This design was run with a modified .lib file in place of the original IHP SG13G2 PDK's. Gate delays, capacitances and power were changed (see the excerpt below), so these are not the results of the original IHP SG13G2. The PDK's .lef, .gds and wire RC files are unchanged.

<file path="src/rtl/mos_pkg.sv">
// Shared constants and state encoding for the MOSFET sweep sequencer and its
// combinational I_D/G_M evaluator.
package mos_pkg;

   localparam int VTH    = 1;
   localparam int V_W    = 3;
   localparam int OUT_W  = 6;
   localparam int CALC_W = 10;
   localparam int PT_W   = 2 * V_W;

   localparam logic [CALC_W-1:0] CLAMP_MAX = CALC_W'((1 << OUT_W) - 1);
   localparam logic [CALC_W-1:0] VTH_C     = CALC_W'(VTH);
   localparam logic [PT_W-1:0]   PT_LAST   = '1;

   typedef enum logic [1:0] {
      IDLE,
      RUN,
      DRAIN,
      DONE
   } state_t;

endpackage

</file>
<file path="src/rtl/mos_eval.sv">
// Combinational square-law MOSFET model: I_D and G_M for one (W, V_GS, V_DS)
// point, computed in 10-bit unsigned with floored division and clamped.
module mos_eval
   import mos_pkg::*;
(
   input  logic [V_W-1:0]   w,
   input  logic [V_W-1:0]   vgs,
   input  logic [V_W-1:0]   vds,
   output logic [OUT_W-1:0] id,
   output logic [OUT_W-1:0] gm
);

   function automatic logic [OUT_W-1:0] clamp(input logic [CALC_W-1:0] x);
      return (x > CLAMP_MAX) ? CLAMP_MAX[OUT_W-1:0] : x[OUT_W-1:0];
   endfunction

   logic [CALC_W-1:0] w_c, vgs_c, vds_c;
   logic [CALC_W-1:0] vov, id_raw, gm_raw;

   assign w_c   = CALC_W'(w);
   assign vgs_c = CALC_W'(vgs);
   assign vds_c = CALC_W'(vds);

   always_comb begin
      vov    = '0;
      id_raw = '0;
      gm_raw = '0;
      if (vgs_c > VTH_C) begin
         vov = vgs_c - VTH_C;
         // Triode only when Vov > V_DS, so 2*Vov*V_DS - V_DS^2 cannot underflow
         if (vov > vds_c) begin
            id_raw = (w_c * (((vov * vds_c) << 1) - (vds_c * vds_c))) / CALC_W'(3);
            gm_raw = ((w_c * vds_c) << 1) / CALC_W'(3);
         end else begin
            id_raw = (w_c * (vov * vov)) / CALC_W'(3);
            gm_raw = ((w_c * vov) << 1) / CALC_W'(3);
         end
      end
   end

   assign id = clamp(id_raw);
   assign gm = clamp(gm_raw);

endmodule

</file>
<file path="src/rtl/mos_sweep_ctrl.sv">
// Sweep sequencer: walks V_GS x V_DS over 64 points for a latched width,
// streams results over valid/ready and tracks the maximum-I_D point.
module mos_sweep_ctrl
   import mos_pkg::*;
(
   input  logic             clk,
   input  logic             rst_n,
   input  logic             start,
   input  logic [V_W-1:0]   W,
   output logic             busy,
   output logic             out_valid,
   input  logic             out_ready,
   output logic [V_W-1:0]   out_vgs,
   output logic [V_W-1:0]   out_vds,
   output logic [OUT_W-1:0] out_id,
   output logic [OUT_W-1:0] out_gm,
   output logic             done,
   output logic [OUT_W-1:0] max_id,
   output logic [V_W-1:0]   max_vgs,
   output logic [V_W-1:0]   max_vds
);

   state_t            state, state_nxt;
   logic [V_W-1:0]    w_lat;
   logic [PT_W-1:0]   pt;
   logic              go, load, accept;
   logic [OUT_W-1:0]  id_nxt, gm_nxt;

   mos_eval u_eval (
      .w   (w_lat),
      .vgs (pt[PT_W-1:V_W]),
      .vds (pt[V_W-1:0]),
      .id  (id_nxt),
      .gm  (gm_nxt)
   );

   always_ff @(posedge clk) begin
      if (!rst_n) state <= IDLE;
      else        state <= state_nxt;
   end

   always_comb begin
      state_nxt = state;
      go        = 1'b0;
      load      = 1'b0;
      busy      = 1'b0;
      accept    = out_valid && out_ready;
      case (state)
         IDLE, DONE: begin
            if (start) begin
               go        = 1'b1;
               state_nxt = RUN;
            end
         end
         RUN: begin
            busy = 1'b1;
            // Refill the result register when empty or emptying this cycle
            load = !out_valid || out_ready;
            if (load && (pt == PT_LAST)) state_nxt = DRAIN;
         end
         DRAIN: begin
            busy = 1'b1;
            if (accept) state_nxt = DONE;
         end
         default: state_nxt = IDLE;
      endcase
   end

   always_ff @(posedge clk) begin
      if (!rst_n) begin
         w_lat     <= '0;
         pt        <= '0;
         out_valid <= 1'b0;
         out_vgs   <= '0;
         out_vds   <= '0;
         out_id    <= '0;
         out_gm    <= '0;
         done      <= 1'b0;
         max_id    <= '0;
         max_vgs   <= '0;
         max_vds   <= '0;
      end else begin
         done <= (state == DRAIN) && accept;
         if (go) begin
            w_lat     <= W;
            pt        <= '0;
            out_valid <= 1'b0;
            max_id    <= '0;
            max_vgs   <= '0;
            max_vds   <= '0;
         end else if (load) begin
            out_valid <= 1'b1;
            out_vgs   <= pt[PT_W-1:V_W];
            out_vds   <= pt[V_W-1:0];
            out_id    <= id_nxt;
            out_gm    <= gm_nxt;
            pt        <= pt + PT_W'(1);
            // Strict compare keeps the earliest point on ties
            if (id_nxt > max_id) begin
               max_id  <= id_nxt;
               max_vgs <= pt[PT_W-1:V_W];
               max_vds <= pt[V_W-1:0];
            end
         end else if (accept) begin
            out_valid <= 1'b0;
         end
      end
   end

endmodule

</file>
<file path="config.mk">
export PLATFORM = ihp-sg13g2
export DESIGN_NAME = mos_sweep_ctrl
export DESIGN_NICKNAME = d
export VERILOG_FILES = /design/src/rtl/mos_pkg.sv /design/src/rtl/mos_eval.sv /design/src/rtl/mos_sweep_ctrl.sv
export SDC_FILE = /design/constraint.sdc
export NUM_CORES = 1
export LEC_CHECK = 0
export ABC_AREA = 1
export ABC_CLOCK_PERIOD_IN_PS = 2800
export BUFFER_PORTS_ARGS = -buffer_cell sg13g2_buf_2
export CORE_MARGIN = 22
export CORE_UTILIZATION = 56
export CTS_CLUSTER_SIZE = 6
export DETAILED_ROUTE_END_ITERATION = 10
export LIB_FILES = /design/modified/sg13g2_stdcell_typ_1p20V_25C.lib
export MAX_ROUTING_LAYER = Metal4
export PLACE_DENSITY = 0.82
export SYNTH_ARGS = -nofsm -noshare
export SYNTH_HDL_FRONTEND = slang
export SYNTH_SLANG_ARGS = --single-unit
</file>
<file path="constraint.sdc">
create_clock -name clk -period 2.8 [get_ports clk]
set_clock_uncertainty 0.15 [all_clocks]
set_input_delay 0.42 -clock clk [delete_from_list [all_inputs] [get_ports clk]]
set_output_delay 0.42 -clock clk [all_outputs]
set_load 0.02 [all_outputs]
</file>
<file path="ihp-sg13g2_excerpts/config.mk">
# From ihp-sg13g2/config.mk (excerpt)
# The design's config.mk overrides what is set with ?=.
export DONT_USE_CELLS += \
sg13g2_lgcp_1 \
sg13g2_sighold \
sg13g2_slgcp_1 \
sg13g2_dfrbp_2
export IO_PLACER_V ?= Metal2
export IO_PLACER_H ?= Metal3
export MIN_ROUTING_LAYER    ?= Metal2
export MAX_ROUTING_LAYER    ?= Metal5
</file>
<file path="ihp-sg13g2_excerpts/tech.lef">
# From ihp-sg13g2/lef/sg13g2_tech.lef (excerpt)
LAYER Metal2
  TYPE ROUTING ;
  DIRECTION VERTICAL ;
  PITCH 0.48 ;
  WIDTH 0.20 ;
END Metal2
LAYER Metal3
  TYPE ROUTING ;
  DIRECTION HORIZONTAL ;
  PITCH 0.42 ;
  WIDTH 0.20 ;
END Metal3
LAYER Metal4
  TYPE ROUTING ;
  DIRECTION VERTICAL ;
  PITCH 0.48 ;
  WIDTH 0.20 ;
END Metal4
LAYER Metal5
  TYPE ROUTING ;
  DIRECTION HORIZONTAL ;
  PITCH 0.42 ;
  WIDTH 0.20 ;
END Metal5
# From ihp-sg13g2/lef/sg13g2_stdcell.lef (excerpt)
SITE CoreSite
  CLASS CORE ;
  SIZE 0.48 BY 3.78 ;
END CoreSite
</file>
<file path="ihp-sg13g2_excerpts/setRC.tcl">
# From ihp-sg13g2/setRC.tcl (excerpt)
# kohm/um and pF/um, for estimates until the routed wires are extracted.
set_layer_rc -layer Metal2 -resistance 2.53519E-03 -capacitance 1.69121E-04
set_layer_rc -layer Metal3 -resistance 1.54329E-03 -capacitance 1.82832E-04
set_layer_rc -layer Metal4 -resistance 6.31424E-04 -capacitance 1.66454E-04
set_layer_rc -layer Metal5 -resistance 6.84051E-04 -capacitance 8.57431E-05
set_wire_rc -signal -resistance 2.07259E-03 -capacitance 1.73072E-04
set_wire_rc -clock -resistance 2.48603E-03 -capacitance 1.44812E-04
</file>
<file path="ihp-sg13g2_excerpts/modified/cells.lib">
/* Modified .lib (not the original IHP SG13G2 values) */
/* An excerpt, not the whole library; the values are the modified ones that the flow read. It holds,
   for a selection of cell families, the type with the most total area after synthesis (run 1). Some
   cells of the worst setup path after layout (run 1) are included. Delay tables are given for some
   arcs of that path, cut to the rows and columns near its slews and loads. Further tables are
   examples, with their first few index points only. Everything else is left out. */
/* /design/modified/sg13g2_stdcell_typ_1p20V_25C.lib (modified) */
library (sg13g2_stdcell_typ_1p20V_25C) {
  delay_model : table_lookup;
  capacitive_load_unit (1,pf);
  leakage_power_unit : "1pW";
  time_unit : "1ns";
  voltage_unit : "1V";
  nom_voltage : 1.2;
  power_lut_template (POWER_7x7ds1) {
    variable_1 : input_transition_time;
    variable_2 : total_output_net_capacitance;
  }
  lu_table_template (TIMING_DELAY_7x7ds1) {
    variable_1 : input_net_transition;
    variable_2 : total_output_net_capacitance;
  }
  power_lut_template (passive_POWER_7x1ds1) {
    variable_1 : input_transition_time;
  }
  cell (sg13g2_a21oi_1) {
    area : 9.072;
    cell_leakage_power : 98.4502;
    pin (Y) {
      direction : "output";
      function : "!((A1*A2)+B1)";
      timing () {
        related_pin : "A1";
        timing_sense : negative_unate;
        timing_type : combinational;
        cell_rise (TIMING_DELAY_7x7ds1) {
          index_1 ("0.0186, 0.0966, 0.174");
          index_2 ("0.001, 0.0234, 0.039");
          values ( \
            "0.0379973, 0.144749, 0.217676", \
            "0.0588447, 0.171041, 0.244311", \
            "0.0702566, 0.193146, 0.267349" \
          );
        }
      }
    }
    pin (A1) {
      direction : "input";
      capacitance : 0.0022303;
    }
    pin (A2) {
      direction : "input";
      capacitance : 0.00225662;
    }
    pin (B1) {
      direction : "input";
      capacitance : 0.00212993;
    }
  }
  cell (sg13g2_and2_1) {
    area : 9.072;
    cell_leakage_power : 126.601;
    pin (X) {
      direction : "output";
      function : "(A*B)";
      timing () {
        related_pin : "A";
        timing_sense : positive_unate;
        timing_type : combinational;
        cell_rise (TIMING_DELAY_7x7ds1) {
          index_1 ("0.0186, 0.0966");
          index_2 ("0.001, 0.0234");
          values ( \
            "0.0669605, 0.136433", \
            "0.0994721, 0.169927" \
          );
        }
      }
    }
    pin (A) {
      direction : "input";
      capacitance : 0.00193235;
    }
    pin (B) {
      direction : "input";
      capacitance : 0.00192745;
    }
  }
  cell (sg13g2_buf_8) {
    area : 23.5872;
    cell_leakage_power : 457.175;
    pin (X) {
      direction : "output";
      function : "A";
      timing () {
        related_pin : "A";
        timing_sense : positive_unate;
        timing_type : combinational;
        cell_fall (TIMING_DELAY_7x7ds1) {
          index_1 ("0.0186, 0.0966");
          index_2 ("0.001, 0.1872");
          values ( \
            "0.0743881, 0.151729", \
            "0.118234, 0.197002" \
          );
        }
      }
    }
    pin (A) {
      direction : "input";
      capacitance : 0.00788052;
    }
  }
  cell (sg13g2_dfrbpq_1) {
    area : 48.9888;
    cell_leakage_power : 500.306;
    pin (Q) {
      direction : "output";
      function : "IQ";
    }
    pin (CLK) {
      direction : "input";
      capacitance : 0.00235423;
      internal_power () {
        rise_power (passive_POWER_7x1ds1) {
          index_1 ("0.0186, 0.0966, 0.174");
          values ( \
            "0.00894791, 0.00863501, 0.00865639" \
          );
        }
      }
    }
    pin (D) {
      direction : "input";
      capacitance : 0.00120668;
    }
    pin (RESET_B) {
      direction : "input";
      capacitance : 0.00432366;
    }
    ff (IQ,IQN) {
      clear : "RESET_B'";
      clocked_on : "CLK";
      next_state : "D";
    }
  }
  cell (sg13g2_dfrbpq_2) {
    area : 50.8032;
    pin (Q) {
      direction : "output";
      function : "IQ";
      timing () {
        related_pin : "CLK";
        timing_sense : non_unate;
        timing_type : rising_edge;
        cell_fall (TIMING_DELAY_7x7ds1) {
          index_1 ("0.0186, 0.0966");
          index_2 ("0.001, 0.0468, 0.078");
          values ( \
            "0.18014, 0.247503, 0.285366", \
            "0.220723, 0.288008, 0.325913" \
          );
        }
      }
    }
    pin (CLK) {
      direction : "input";
      capacitance : 0.0023622;
    }
    pin (D) {
      direction : "input";
      capacitance : 0.00120979;
    }
    pin (RESET_B) {
      direction : "input";
      capacitance : 0.00436111;
    }
    ff (IQ,IQN) {
      clear : "RESET_B'";
      clocked_on : "CLK";
      next_state : "D";
    }
  }
  cell (sg13g2_inv_1) {
    area : 5.4432;
    cell_leakage_power : 59.853;
    pin (Y) {
      direction : "output";
      function : "!(A)";
      timing () {
        related_pin : "A";
        timing_sense : negative_unate;
        timing_type : combinational;
        cell_rise (TIMING_DELAY_7x7ds1) {
          index_1 ("0.0186, 0.0966");
          index_2 ("0.001, 0.0234, 0.039");
          values ( \
            "0.0168631, 0.0696155, 0.105072", \
            "0.0326634, 0.104451, 0.14132" \
          );
        }
      }
      internal_power () {
        related_pin : "A";
        rise_power (POWER_7x7ds1) {
          index_1 ("0.0186, 0.0966");
          index_2 ("0.001, 0.0234");
          values ( \
            "0.00211053, 0.00271402", \
            "0.00210991, 0.00237808" \
          );
        }
      }
    }
    pin (A) {
      direction : "input";
      capacitance : 0.00226529;
    }
  }
  cell (sg13g2_nand2_1) {
    area : 7.2576;
    cell_leakage_power : 46.31;
    pin (Y) {
      direction : "output";
      function : "!(A*B)";
      timing () {
        related_pin : "B";
        timing_sense : negative_unate;
        timing_type : combinational;
        cell_rise (TIMING_DELAY_7x7ds1) {
          index_1 ("0.0186, 0.0966, 0.174, 0.3294");
          index_2 ("0.001, 0.0234, 0.039");
          values ( \
            "0.0193297, 0.065873, 0.0974813", \
            "0.0381327, 0.0974353, 0.129949", \
            "0.0481347, 0.122713, 0.158741", \
            "0.0613579, 0.162316, 0.207322" \
          );
        }
      }
      internal_power () {
        related_pin : "B";
        rise_power (POWER_7x7ds1) {
          index_1 ("0.0186, 0.0966");
          index_2 ("0.001, 0.0234");
          values ( \
            "0.00239769, 0.00257904", \
            "0.00221017, 0.00241171" \
          );
        }
      }
    }
    pin (A) {
      direction : "input";
      capacitance : 0.00268391;
    }
    pin (B) {
      direction : "input";
      capacitance : 0.00276965;
    }
  }
  cell (sg13g2_nor2_1) {
    area : 7.2576;
    cell_leakage_power : 70.485;
    pin (Y) {
      direction : "output";
      function : "!(A+B)";
      timing () {
        related_pin : "A";
        timing_sense : negative_unate;
        timing_type : combinational;
        cell_rise (TIMING_DELAY_7x7ds1) {
          index_1 ("0.0186, 0.0966");
          index_2 ("0.001, 0.0234, 0.039");
          values ( \
            "0.0469816, 0.193667, 0.29422", \
            "0.0734839, 0.228525, 0.329416" \
          );
        }
      }
    }
    pin (A) {
      direction : "input";
      capacitance : 0.0031319;
    }
    pin (B) {
      direction : "input";
      capacitance : 0.00300663;
    }
  }
  cell (sg13g2_o21ai_1) {
    area : 9.072;
    cell_leakage_power : 94.98;
    pin (Y) {
      direction : "output";
      function : "!((A1+A2)*B1)";
      timing () {
        related_pin : "A1";
        timing_sense : negative_unate;
        timing_type : combinational;
        cell_rise (TIMING_DELAY_7x7ds1) {
          index_1 ("0.0186, 0.0966");
          index_2 ("0.001, 0.0234, 0.039");
          values ( \
            "0.0561469, 0.187847, 0.278027", \
            "0.0800926, 0.215067, 0.305484" \
          );
        }
      }
    }
    pin (A1) {
      direction : "input";
      capacitance : 0.00306811;
    }
    pin (A2) {
      direction : "input";
      capacitance : 0.00303995;
    }
    pin (B1) {
      direction : "input";
      capacitance : 0.00292076;
    }
  }
  cell (sg13g2_tiehi) {
    area : 7.2576;
    cell_leakage_power : 25.5491;
    pin (L_HI) {
      direction : "output";
      function : "1";
    }
  }
  cell (sg13g2_xnor2_1) {
    area : 14.5152;
    cell_leakage_power : 130.494;
    pin (Y) {
      direction : "output";
      function : "!(A^B)";
      timing () {
        related_pin : "A";
        timing_sense : non_unate;
        timing_type : combinational;
        cell_rise (TIMING_DELAY_7x7ds1) {
          index_1 ("0.0186, 0.0966, 0.174");
          index_2 ("0.001, 0.0234, 0.039");
          values ( \
            "0.0538521, 0.184551, 0.273584", \
            "0.0811184, 0.216397, 0.30579", \
            "0.0980567, 0.243903, 0.334069" \
          );
        }
      }
    }
    pin (A) {
      direction : "input";
      capacitance : 0.00404769;
    }
    pin (B) {
      direction : "input";
      capacitance : 0.00366358;
    }
  }
}
</file>
# results with the modified .lib
# == Use of the excerpt's cells after synthesis (run 1) ==
# synth_cell_usage
cell,count,total_area_um2
dfrbpq_1,42,2057.5
nand2_1,207,1502.3
inv_1,97,528.0
a21oi_1,55,499.0
o21ai_1,45,408.2
buf_8,8,188.7
nor2_1,19,137.9
xnor2_1,5,72.6
and2_1,2,18.1
tiehi,1,7.3
other types (21),238,2385.7
all cells,719,7805.4

# == Slew, load and delay along the final worst setup path (run 1) ==
# Extracted parasitics: loads include the wires, and delays are computed at the effective capacitance, not at the whole load.
# layout_path_start
path_type,register to register
launch_clk_at_ns,0.2778
# layout_arcs
cell,pins,edge_in_out,wire_delay_in_ns,input_slew_ns,output_load_pF,cell_delay_ns
dfrbpq_2,CLK -> Q,rise -> fall,0.0000,0.0539,0.0195,0.2256
inv_4,A -> Y,fall -> rise,0.0001,0.0458,0.0269,0.0354
nand3_1,C -> Y,rise -> fall,0.0002,0.0312,0.0130,0.0981
nand2_2,B -> Y,fall -> rise,0.0000,0.0921,0.0206,0.0606
nand2_2,A -> Y,rise -> fall,0.0002,0.0471,0.0182,0.0553
buf_1,A -> X,fall -> fall,0.0002,0.0582,0.0034,0.0890
nand2_1,B -> Y,fall -> rise,0.0000,0.0262,0.0072,0.0343
nand3_1,A -> Y,rise -> fall,0.0001,0.0325,0.0171,0.1080
nand2_1,B -> Y,fall -> rise,0.0003,0.1217,0.0038,0.0493
nand2_1,A -> Y,rise -> fall,0.0000,0.0350,0.0078,0.0471
nand2_1,A -> Y,fall -> rise,0.0000,0.0413,0.0039,0.0277
nand2b_1,B -> Y,rise -> fall,0.0000,0.0269,0.0058,0.0445
[24 not listed],--,--,--,--,--,--
nand3b_1,B -> Y,fall -> rise,0.0001,0.0685,0.0061,0.0465
nand2_2,A -> Y,rise -> fall,0.0001,0.0462,0.0205,0.0590
inv_4,A -> Y,fall -> rise,0.0003,0.0603,0.0110,0.0273
nand2b_1,B -> Y,rise -> fall,0.0002,0.0211,0.0037,0.0364
nand2_1,B -> Y,fall -> rise,0.0000,0.0272,0.0088,0.0381
nand2_2,B -> Y,rise -> fall,0.0002,0.0378,0.0072,0.0388
nand2_2,A -> Y,fall -> rise,0.0001,0.0280,0.0257,0.0436
nand2_2,A -> Y,rise -> fall,0.0003,0.0490,0.0178,0.0553
buf_8,A -> X,fall -> fall,0.0001,0.0779,0.0419,0.1247
nand2b_1,B -> Y,fall -> rise,0.0007,0.0376,0.0052,0.0330
nand2_1,B -> Y,rise -> fall,0.0000,0.0276,0.0034,0.0352
inv_1,A -> Y,fall -> rise,0.0000,0.0283,0.0030,0.0238
# layout_capture
arrival_time_ns,2.9621
required_ns,2.8079
path_slack_ns,-0.1542

# results with the modified .lib
==> results of run 1 <==
-- how the worst min path moves through the flow --
stage / from / to / slack (ps) / depth (start not counted)
6_report: out_gm[1] / out_gm[1] / 150 / 2
5_1_grt: W[1] / w_lat[1] / 150 / 3
4_1_cts: max_vgs[1] / max_vgs[1] / 150 / 2
3_5_place_dp: out_vgs[2] / out_vgs[2] / 130 / 2
3_3_place_gp: out_vgs[0] / out_vgs[0] / 130 / 2
2_1_floorplan: state[0] / state[0] / 120 / 2
-- cells by family after synthesis --
| logic type | count (synthesis) | share of synthesized area |
|---|---|---|
| simple gates | 405 | 0.4333 |
| buf+inv | 138 | 0.1290 |
| xor+xnor | 9 | 0.01674 |
| flops | 42 | 0.2636 |
| other cells | 2 | 0.001860 |
| compound gates | 123 | 0.1555 |
-- repair_timing --
action,4_1_cts,5_1_grt
pin swaps,34,9
setup buffers,15,16
gates resized for setup,32,18
setup endpoints to repair,12,14
-- per-stage QoR --
step / setup slack (ps) / power (mW) / instance area, um2
after floorplan: 115.7 / 0.9119 / 8103
after global placement: 9.353 / 0.9726 / 8486
after detailed placement: -131.6 / 0.9821 / 8486
after CTS: -48.61 / 1.256 / 8892
after global routing: -475.5 / 1.327 / 9088
final: -154.2 / 1.264 / 9088
-- state kept, by name, summed over array words and instances, names as in the netlist, 3 cells and up --
name	cells
max_id	6
max_vds	3
max_vgs	3
out_gm	5
out_id	6
out_vds	3
out_vgs	3
pt	6
w_lat	3
-- cell type report --
type,count,area (um2),share of cell area
multi-input combinational,537,4863,0.5350
inverter,107,638.7,0.07027
tie,43,312.1,0.03434
timing repair buffer,122,1023,0.1126
clock buffer,15,185.1,0.02036
sequential,42,2067,0.2274
-- critical path: cells and delay by family, from the launching register on --
family          cells  cell delay, ps
buf+inv             9             450
simple gates       34            1760
flops               1             230
compound gates      4             260
-- cell usage in the layout, fill, tap and decap left out --
cell type / netlist / routed
a221oi_1: 1 / 1
a21oi_1: 55 / 47
nor2_1: 19 / 19
nor3_1: 3 / 3
inv_4: 2 / 5
tielo: 1 / 1
xnor2_1: 5 / 5
dfrbpq_2: 0 / 5
xor2_1: 4 / 4
and2_1: 2 / 2
a21oi_2: 12 / 20
and3_1: 1 / 1
tiehi: 1 / 42
nand3b_1: 5 / 5
o21ai_1: 45 / 45
nand2_2: 40 / 64
buf_2: 2 / 46
a21o_1: 5 / 5
nand4_1: 7 / 7
buf_4: 4 / 9
a22oi_1: 5 / 5
buf_1: 17 / 78
inv_2: 7 / 9
nand2b_2: 2 / 3
inv_8: 1 / 1
inv_1: 97 / 92
buf_8: 8 / 4
dfrbpq_1: 42 / 37
nor2b_1: 2 / 2
nand2_1: 207 / 183
nand3_1: 96 / 96
nand2b_1: 21 / 20
-- power groups by stage --
stage,Sequential (mW),Combinational [mW],Clock [mW]
floorplan,0.708,0.204,0
global placement,0.705,0.268,0
detailed placement,0.706,0.277,0
CTS,0.696,0.287,0.273
global route,0.697,0.334,0.296
finish,0.696,0.298,0.269
-- routing by layer --
| layer | up-vias | global-route usage | share of wire | wire [um] |
|---|---|---|---|---|
| Metal4 | 0 | 0.002967 | 0.075 | 1268 |
| Metal2 | 2229 | 0.2368 | 0.53 | 8994 |
| Metal3 | 252 | 0.1222 | 0.39 | 6630 |
| Metal1 | 2571 | - | - | - |
| Metal5 | - | - | 0 | 0 |
==> metrics.txt, run 1 <==
status=finished with violations; failing checks=negative setup slack; CP startpoint kind=flip-flop; Fin Hold WS=145.2 ps; n_taps=0; # setup viols final=12; Remaining Overflow, GRT=0; worst slew pin tran=394.5 ps; clock sink total=42; Initial Utilization=0.5664; via count=5052; count leader, synth=nand2_1; register area share after synthesis=0.2636; prevailing post-synth register cell=dfrbpq_1; Yosys warning count=1; initial antenna violation count=0; global-route wire length before repair=27570 um; overall routing resource usage=0.1208; Max stage delay on crit path=230 ps; Placer Congestion=0.6309; clock latency on the worst-skew pair=280 ps; Routed WL=16890 um; RSZ-0062 raised after global routing=true; Mean Syn Cell Area=10.86 um2; Tmin final=2954 ps; share of cells above drive strength 1=0.1917; Worst-path clk slew=50 ps; H-tree levels=3; maxcap violations=0; PortBufs=38; vias in the first global route=4793; Sw Share=0.2710; CTS Hold Bufs=0; cells after synthesis=719; PnR worst setup slack=-154.2 ps; Final Cycle Share=1.055; Top Ports=40; Hold Crit Class=reg2reg; mean routed wirelength per cell=19.51 um; post-route ant nets=0; pins over their fanout limit=0; Rows=31; synthesized cell area=0.007806 mm2; #FFs+latches synth=42; Reg power frac=0.551; Die Span Y=162.1 um; Critical Path RT=2810 ps; Fillers=752; final std cells w/o fill=866; PD cells=139.0 mW/mm2; post-synth top area share=0.2636; WP data arrival=2960 ps; CTS tree=done; Switch Pwr=0.3424 mW; Hold Violations, Final=0; Setup CP Type=reg2reg; final core occ=0.6595; max_slew headroom=0.8427; Critical-path top delay cell=dfrbpq_2; Yosys cell types=31; Setup crit end=max_vds[0]; crit end category=flip-flop; die width=162.1 um; Worst R2R End=max_vds[0]; worst reg2reg path depth=47; Pint=0.9210 mW; Setup TNS=-1554 ps; clk buf depth=2; cell count after placement=820; Clock power frac=0.213; Syn-to-layout area delta=16.43%; crit-path most repeated cell=nand2_2; DRC viols=0; Root Driver=buf_4; leading area contributor after synthesis=dfrbpq_1; DP HPWL=13420 um; pin count of the biggest net entering global routing=9; Pre-antenna DRT Iters=5; via-per-instance ratio=5.834; final slew viol count=0; VDD IR max=0.001959 V; Leakage=181.5 nW; DIE AREA=0.02626 mm2; number of DRC markers in iteration 0=344; Setup crit start=pt[3]; fmax=0.3385 GHz; CTS buffer count=9; Worst R2R Start=pt[3]; Antenna Cells=0; R2R Setup Slk=-150 ps; most instantiated cells after synthesis=207 x nand2_1, 97 x inv_1, 96 x nand3_1; Comb pwr share=0.236; Nets=869; Synth area leaders=dfrbpq_1 26%, nand2_1 19%, nand3_1 11%, inv_1 6.8%, a21oi_1 6.4%; crit path max fanout=7; core box area=0.01378 mm2
No activity file was read; power rests on OpenSTA's default activity.
==> run 2, diff against run 1 <==
CELL_PAD_IN_SITES_DETAIL_PLACEMENT = 0   (was default)
CELL_PAD_IN_SITES_GLOBAL_PLACEMENT = 1   (was default)
CORE_UTILIZATION = 41   (was 56)
CTS_CLUSTER_DIAMETER = 120   (was default)
PLACE_DENSITY = 0.81   (was 0.82)
# results with the modified .lib
==> metrics.txt, run 2 (synthesis results as in run 1) <==
Setup CP Type=reg2reg; worst hold path depth=2; Fin Hold WS=145.6 ps; Initial Utilization=0.4164; Hold Path End=out_gm[1]; PD cells=134.9 mW/mm2; Pre-antenna DRT Iters=4; vias in the first global route=4910; final slew viol count=0; Cell Area, Placed=0.008720 mm2; clock sink total=42; pins over their fanout limit=0; final core occ=0.5028; Critical Path RT=2810 ps; Antenna Cells=0; Comb pwr share=0.241; Remaining Overflow, GRT=0; most frequent cells in the layout=176 x nand2_1, 107 x buf_1, 96 x nand3_1, 92 x inv_1, 71 x nand2_2; maxcap violations=0; Die Span Y=182.0 um; global-route wire length before repair=27780 um; Max stage delay on crit path=250 ps; worst slew pin tran=352.5 ps; core box area=0.01875 mm2; Critical-path top delay cell=dfrbpq_2; PnR worst setup slack=-179.3 ps; overall routing resource usage=0.09662; Nets=908; initial antenna violation count=0; cell count after placement=849; Root Driver=buf_4; Syn-to-layout area delta=20.76%; Pint=0.9274 mW; WP data arrival=2990 ps; Worst R2R End=max_vds[0]; DRC viols=0; n_taps=0; Tmin final=2979 ps; CTS Hold Bufs=0; Final Cycle Share=1.064; R2R Setup Slk=-180 ps; worst reg2reg path depth=41; PortBufs=38; crit end category=flip-flop; crit-path most repeated cell=nand2_2; Worst R2R Start=pt[4]; Rows=36; Final Power=1.271 mW; post-route ant nets=0; Clock power frac=0.211; Switch Pwr=0.3434 mW; Reg power frac=0.548; mean routed wirelength per cell=19.10 um; pre-CTS WS=-160.2 ps; pin count of the biggest net entering global routing=9; CP startpoint kind=flip-flop; final instance area=0.009426 mm2; # setup viols final=14; status=finished with violations; VDD IR max=0.004653 V; Setup TNS=-2171 ps; Leakage=299.0 nW; DIE AREA=0.03311 mm2; CTS tree=done; crit path max fanout=6; Placer Congestion=0.6301; biggest regs=max_id (6), out_id (6), pt (6); final std cells w/o fill=905; CTS buffer count=9; Sw Share=0.2702; Worst-path clk slew=50 ps; Routed WL=17280 um; commonest non-fill, non-tap cell in the layout=nand2_1; die width=182.0 um; clock latency on the worst-skew pair=280 ps; via count=4927; failing checks=negative setup slack; clk buf depth=2; DP HPWL=13890 um; Hold Crit Class=reg2reg; Top Ports=40; fmax=0.3356 GHz; H-tree levels=3; via-per-instance ratio=5.444; number of DRC markers in iteration 0=202; RSZ-0062 raised after global routing=true; max_slew headroom=0.8594; min-delay src=out_gm[1]; Hold Violations, Final=0; share of cells above drive strength 1=0.2022
## run 2: worst max path at each step
stage                       endpoint  slack, ps  start
after floorplan            max_id[3]        120  pt[4]
after detailed placement   max_id[3]       -160  pt[5]
after global placement     max_id[3]        -40  pt[5]
after global routing       max_id[4]       -440  pt[3]
final                     max_vds[0]       -180  pt[4]
after CTS                 max_vds[0]        -90  pt[4]
## run 2: cell type report
| type | instances | area, um2 |
|---|---|---|
| fill | 1258 | 9321 |
| multi-input combinational | 537 | 4893 |
| clock buffer | 15 | 185.1 |
| timing repair buffer | 161 | 1339 |
| sequential | 42 | 2065 |
| tie | 43 | 312.1 |
| inverter | 107 | 631.4 |
## run 2: routing by layer
layer   GRT usage  share of wire  up-vias  wire length, um
Metal1          -              -     2651                -
Metal3     0.1098           0.43      115             7451
Metal4  0.0004086          0.043        0              736
Metal2     0.1755           0.53     2161             9095
Metal5          -              0        -                0
## run 2: worst max-delay path, delay by kind of cell (launching register included)
family | cells | cell delay, ps
flops | 1 | 250
buf+inv | 10 | 690
simple gates | 26 | 1460
compound gates | 5 | 340
## run 2: what timing repair did
| item | in CTS | in global routing |
|---|---|---|
| gates resized for setup | 23 | 36 |
| setup endpoints to repair | 12 | 16 |
| pin swaps | 25 | 53 |
| setup buffers | 25 | 18 |
## run 2: power by group through the flow
stage	Clock, mW	Sequential, mW	Combinational (mW)
after global placement	0	0.706	0.279
after CTS	0.277	0.696	0.291
final	0.268	0.696	0.307
after floorplan	0	0.708	0.204
after detailed placement	0	0.706	0.284
after global routing	0.301	0.698	0.346
==> run 3, diff against run 2 <==
BUFFER_PORTS_ARGS = default   (was -buffer_cell sg13g2_buf_2)
CORE_UTILIZATION = 44   (was 41)
DONT_BUFFER_PORTS = 1   (was default)
PLACE_DENSITY = 0.82   (was 0.81)
# results with the modified .lib
==> metrics.txt, run 3 (synthesis results as in run 1) <==
CTS buffer count=9; failing checks=negative setup slack; # setup viols final=12; Hold Violations, Final=0; routed wl Metal3=7102 um; share of cells above drive strength 1=0.1613; CTS tree=done; n_taps=0; post-route ant nets=0; commonest non-fill, non-tap cell in the layout=nand2_1; global-route wire length before repair=28070 um; Metal4 wire length=500 um; clk buf depth=2; Critical-path top delay cell=dfrbpq_2; RSZ-0062 raised after global routing=true; via-per-instance ratio=5.595; status=finished with violations; most frequent cells in the layout=180 x nand2_1, 96 x nand3_1, 95 x inv_1, 84 x buf_1, 67 x nand2_2; Nets=846; Max stage delay on crit path=240 ps; fmax=0.3384 GHz; Worst-path clk slew=60 ps; clock latency on the worst-skew pair=280 ps; Remaining Overflow, GRT=0; Pre-antenna DRT Iters=4; DIE AREA=0.03140 mm2; Metal3 usage=0.1123; cell count after placement=794; Syn-to-layout area delta=15.16%; clock sink total=42; Rows=35; grt Metal4 use=0.0007305; Sw Share=0.2691; GRT Metal2 Usage=0.1966; PD cells=139.3 mW/mm2; crit end category=flip-flop; PortBufs=0; Fin Hold WS=64.21 ps; Routed WL=17010 um; Placer Congestion=0.6185; crit path max fanout=6; Switch Pwr=0.3370 mW; GR peak layer=Metal2; Clock power frac=0.214; WP data arrival=2940 ps; Leakage=277.4 nW; PnR worst setup slack=-155.0 ps; final instance area=0.008989 mm2; DRC viols=0; pins over their fanout limit=0; Multi-input gate area=0.004868 mm2; WL Metal2=9407 um; pin count of the biggest net entering global routing=16; worst path bufs/invs=5; Die Span Y=177.2 um; Hold Crit Class=in2reg; mean routed wirelength per cell=20.18 um; Top Ports=40; Final Power=1.252 mW; final std cells w/o fill=843; core box area=0.01759 mm2; worst slew pin tran=338.0 ps; Cell Area, Placed=0.008272 mm2; CTS Hold Bufs=0; Fillers=1161; overall routing resource usage=0.1041; register area=0.002067 mm2; number of DRC markers in iteration 0=258; Pint=0.9152 mW; Root Driver=buf_4; Setup CP Type=reg2reg; Reg power frac=0.566; H-tree levels=3; crit-path most repeated cell=nand2_2; Critical Path RT=2790 ps; die width=177.2 um; vias in the first global route=4721; pre-CTS WS=-141.3 ps; Tmin final=2955 ps; via count=4717; maxcap violations=0; Comb pwr share=0.221; final core occ=0.5110; DP HPWL=13630 um; Top Family by Delay on Critical Path=simple AND/OR/NAND/NOR gates; initial antenna violation count=0; Initial Utilization=0.4437; Setup TNS=-1742 ps; Antenna Cells=0; Final Cycle Share=1.055; CP startpoint kind=flip-flop; VDD IR max=0.004451 V; max_slew headroom=0.8652; final slew viol count=0; biggest regs=max_id (6), out_id (6), pt (6)
[run 3: worst register-to-register path: cells and delay by family (launching register included)]
family,cells,stage delay [ps]
buffers and inverters,5,310
AND/OR/NAND/NOR,35,1950
flip-flops,1,240
AO/OA/AOI/OAI,2,140
[run 3: worst paths after layout]
path / slack [ps] / endpoint / from / cells after the start
worst max-delay path: -150 / max_id[4] / pt[4] / 42
worst min-delay path: 60 / w_lat[1] / rst_n / 2
worst max register to register: -150 / max_id[4] / pt[4] / 42
worst min register to register: 160 / state[0] / state[0] / 2
[run 3: power by group through the flow]
| stage | combinational [mW] | sequential, mW | clock (mW) |
|---|---|---|---|
| after CTS | 0.261 | 0.709 | 0.278 |
| final | 0.276 | 0.709 | 0.267 |
| after global routing | 0.313 | 0.711 | 0.303 |
| after detailed placement | 0.252 | 0.719 | 0 |
| after global placement | 0.249 | 0.719 | 0 |
| after floorplan | 0.204 | 0.708 | 0 |
[run 3: area by class of cell]
cell class                      instances  area share
Timing Repair Buffer                   99      0.1031
Clock buffer                           15     0.02059
Multi-Input combinational cell        537      0.5416
Sequential cell                        42      0.2299
Tie cell                               43     0.03472
Inverter                              107     0.07004
[run 3: metal layers]
| metal | part of all wire | vias to the layer above |
|---|---|---|
| Metal1 | - | 2528 |
| Metal2 | 0.55 | 2084 |
| Metal3 | 0.42 | 105 |
| Metal4 | 0.029 | 0 |
| Metal5 | 0 | - |
[run 3: repair_timing]
| item | CTS | global route |
|---|---|---|
| pin swaps | 37 | 22 |
| setup buffers | 29 | 8 |
| gates resized for setup | 27 | 29 |
| endpoints found under the setup margin | 12 | 16 |
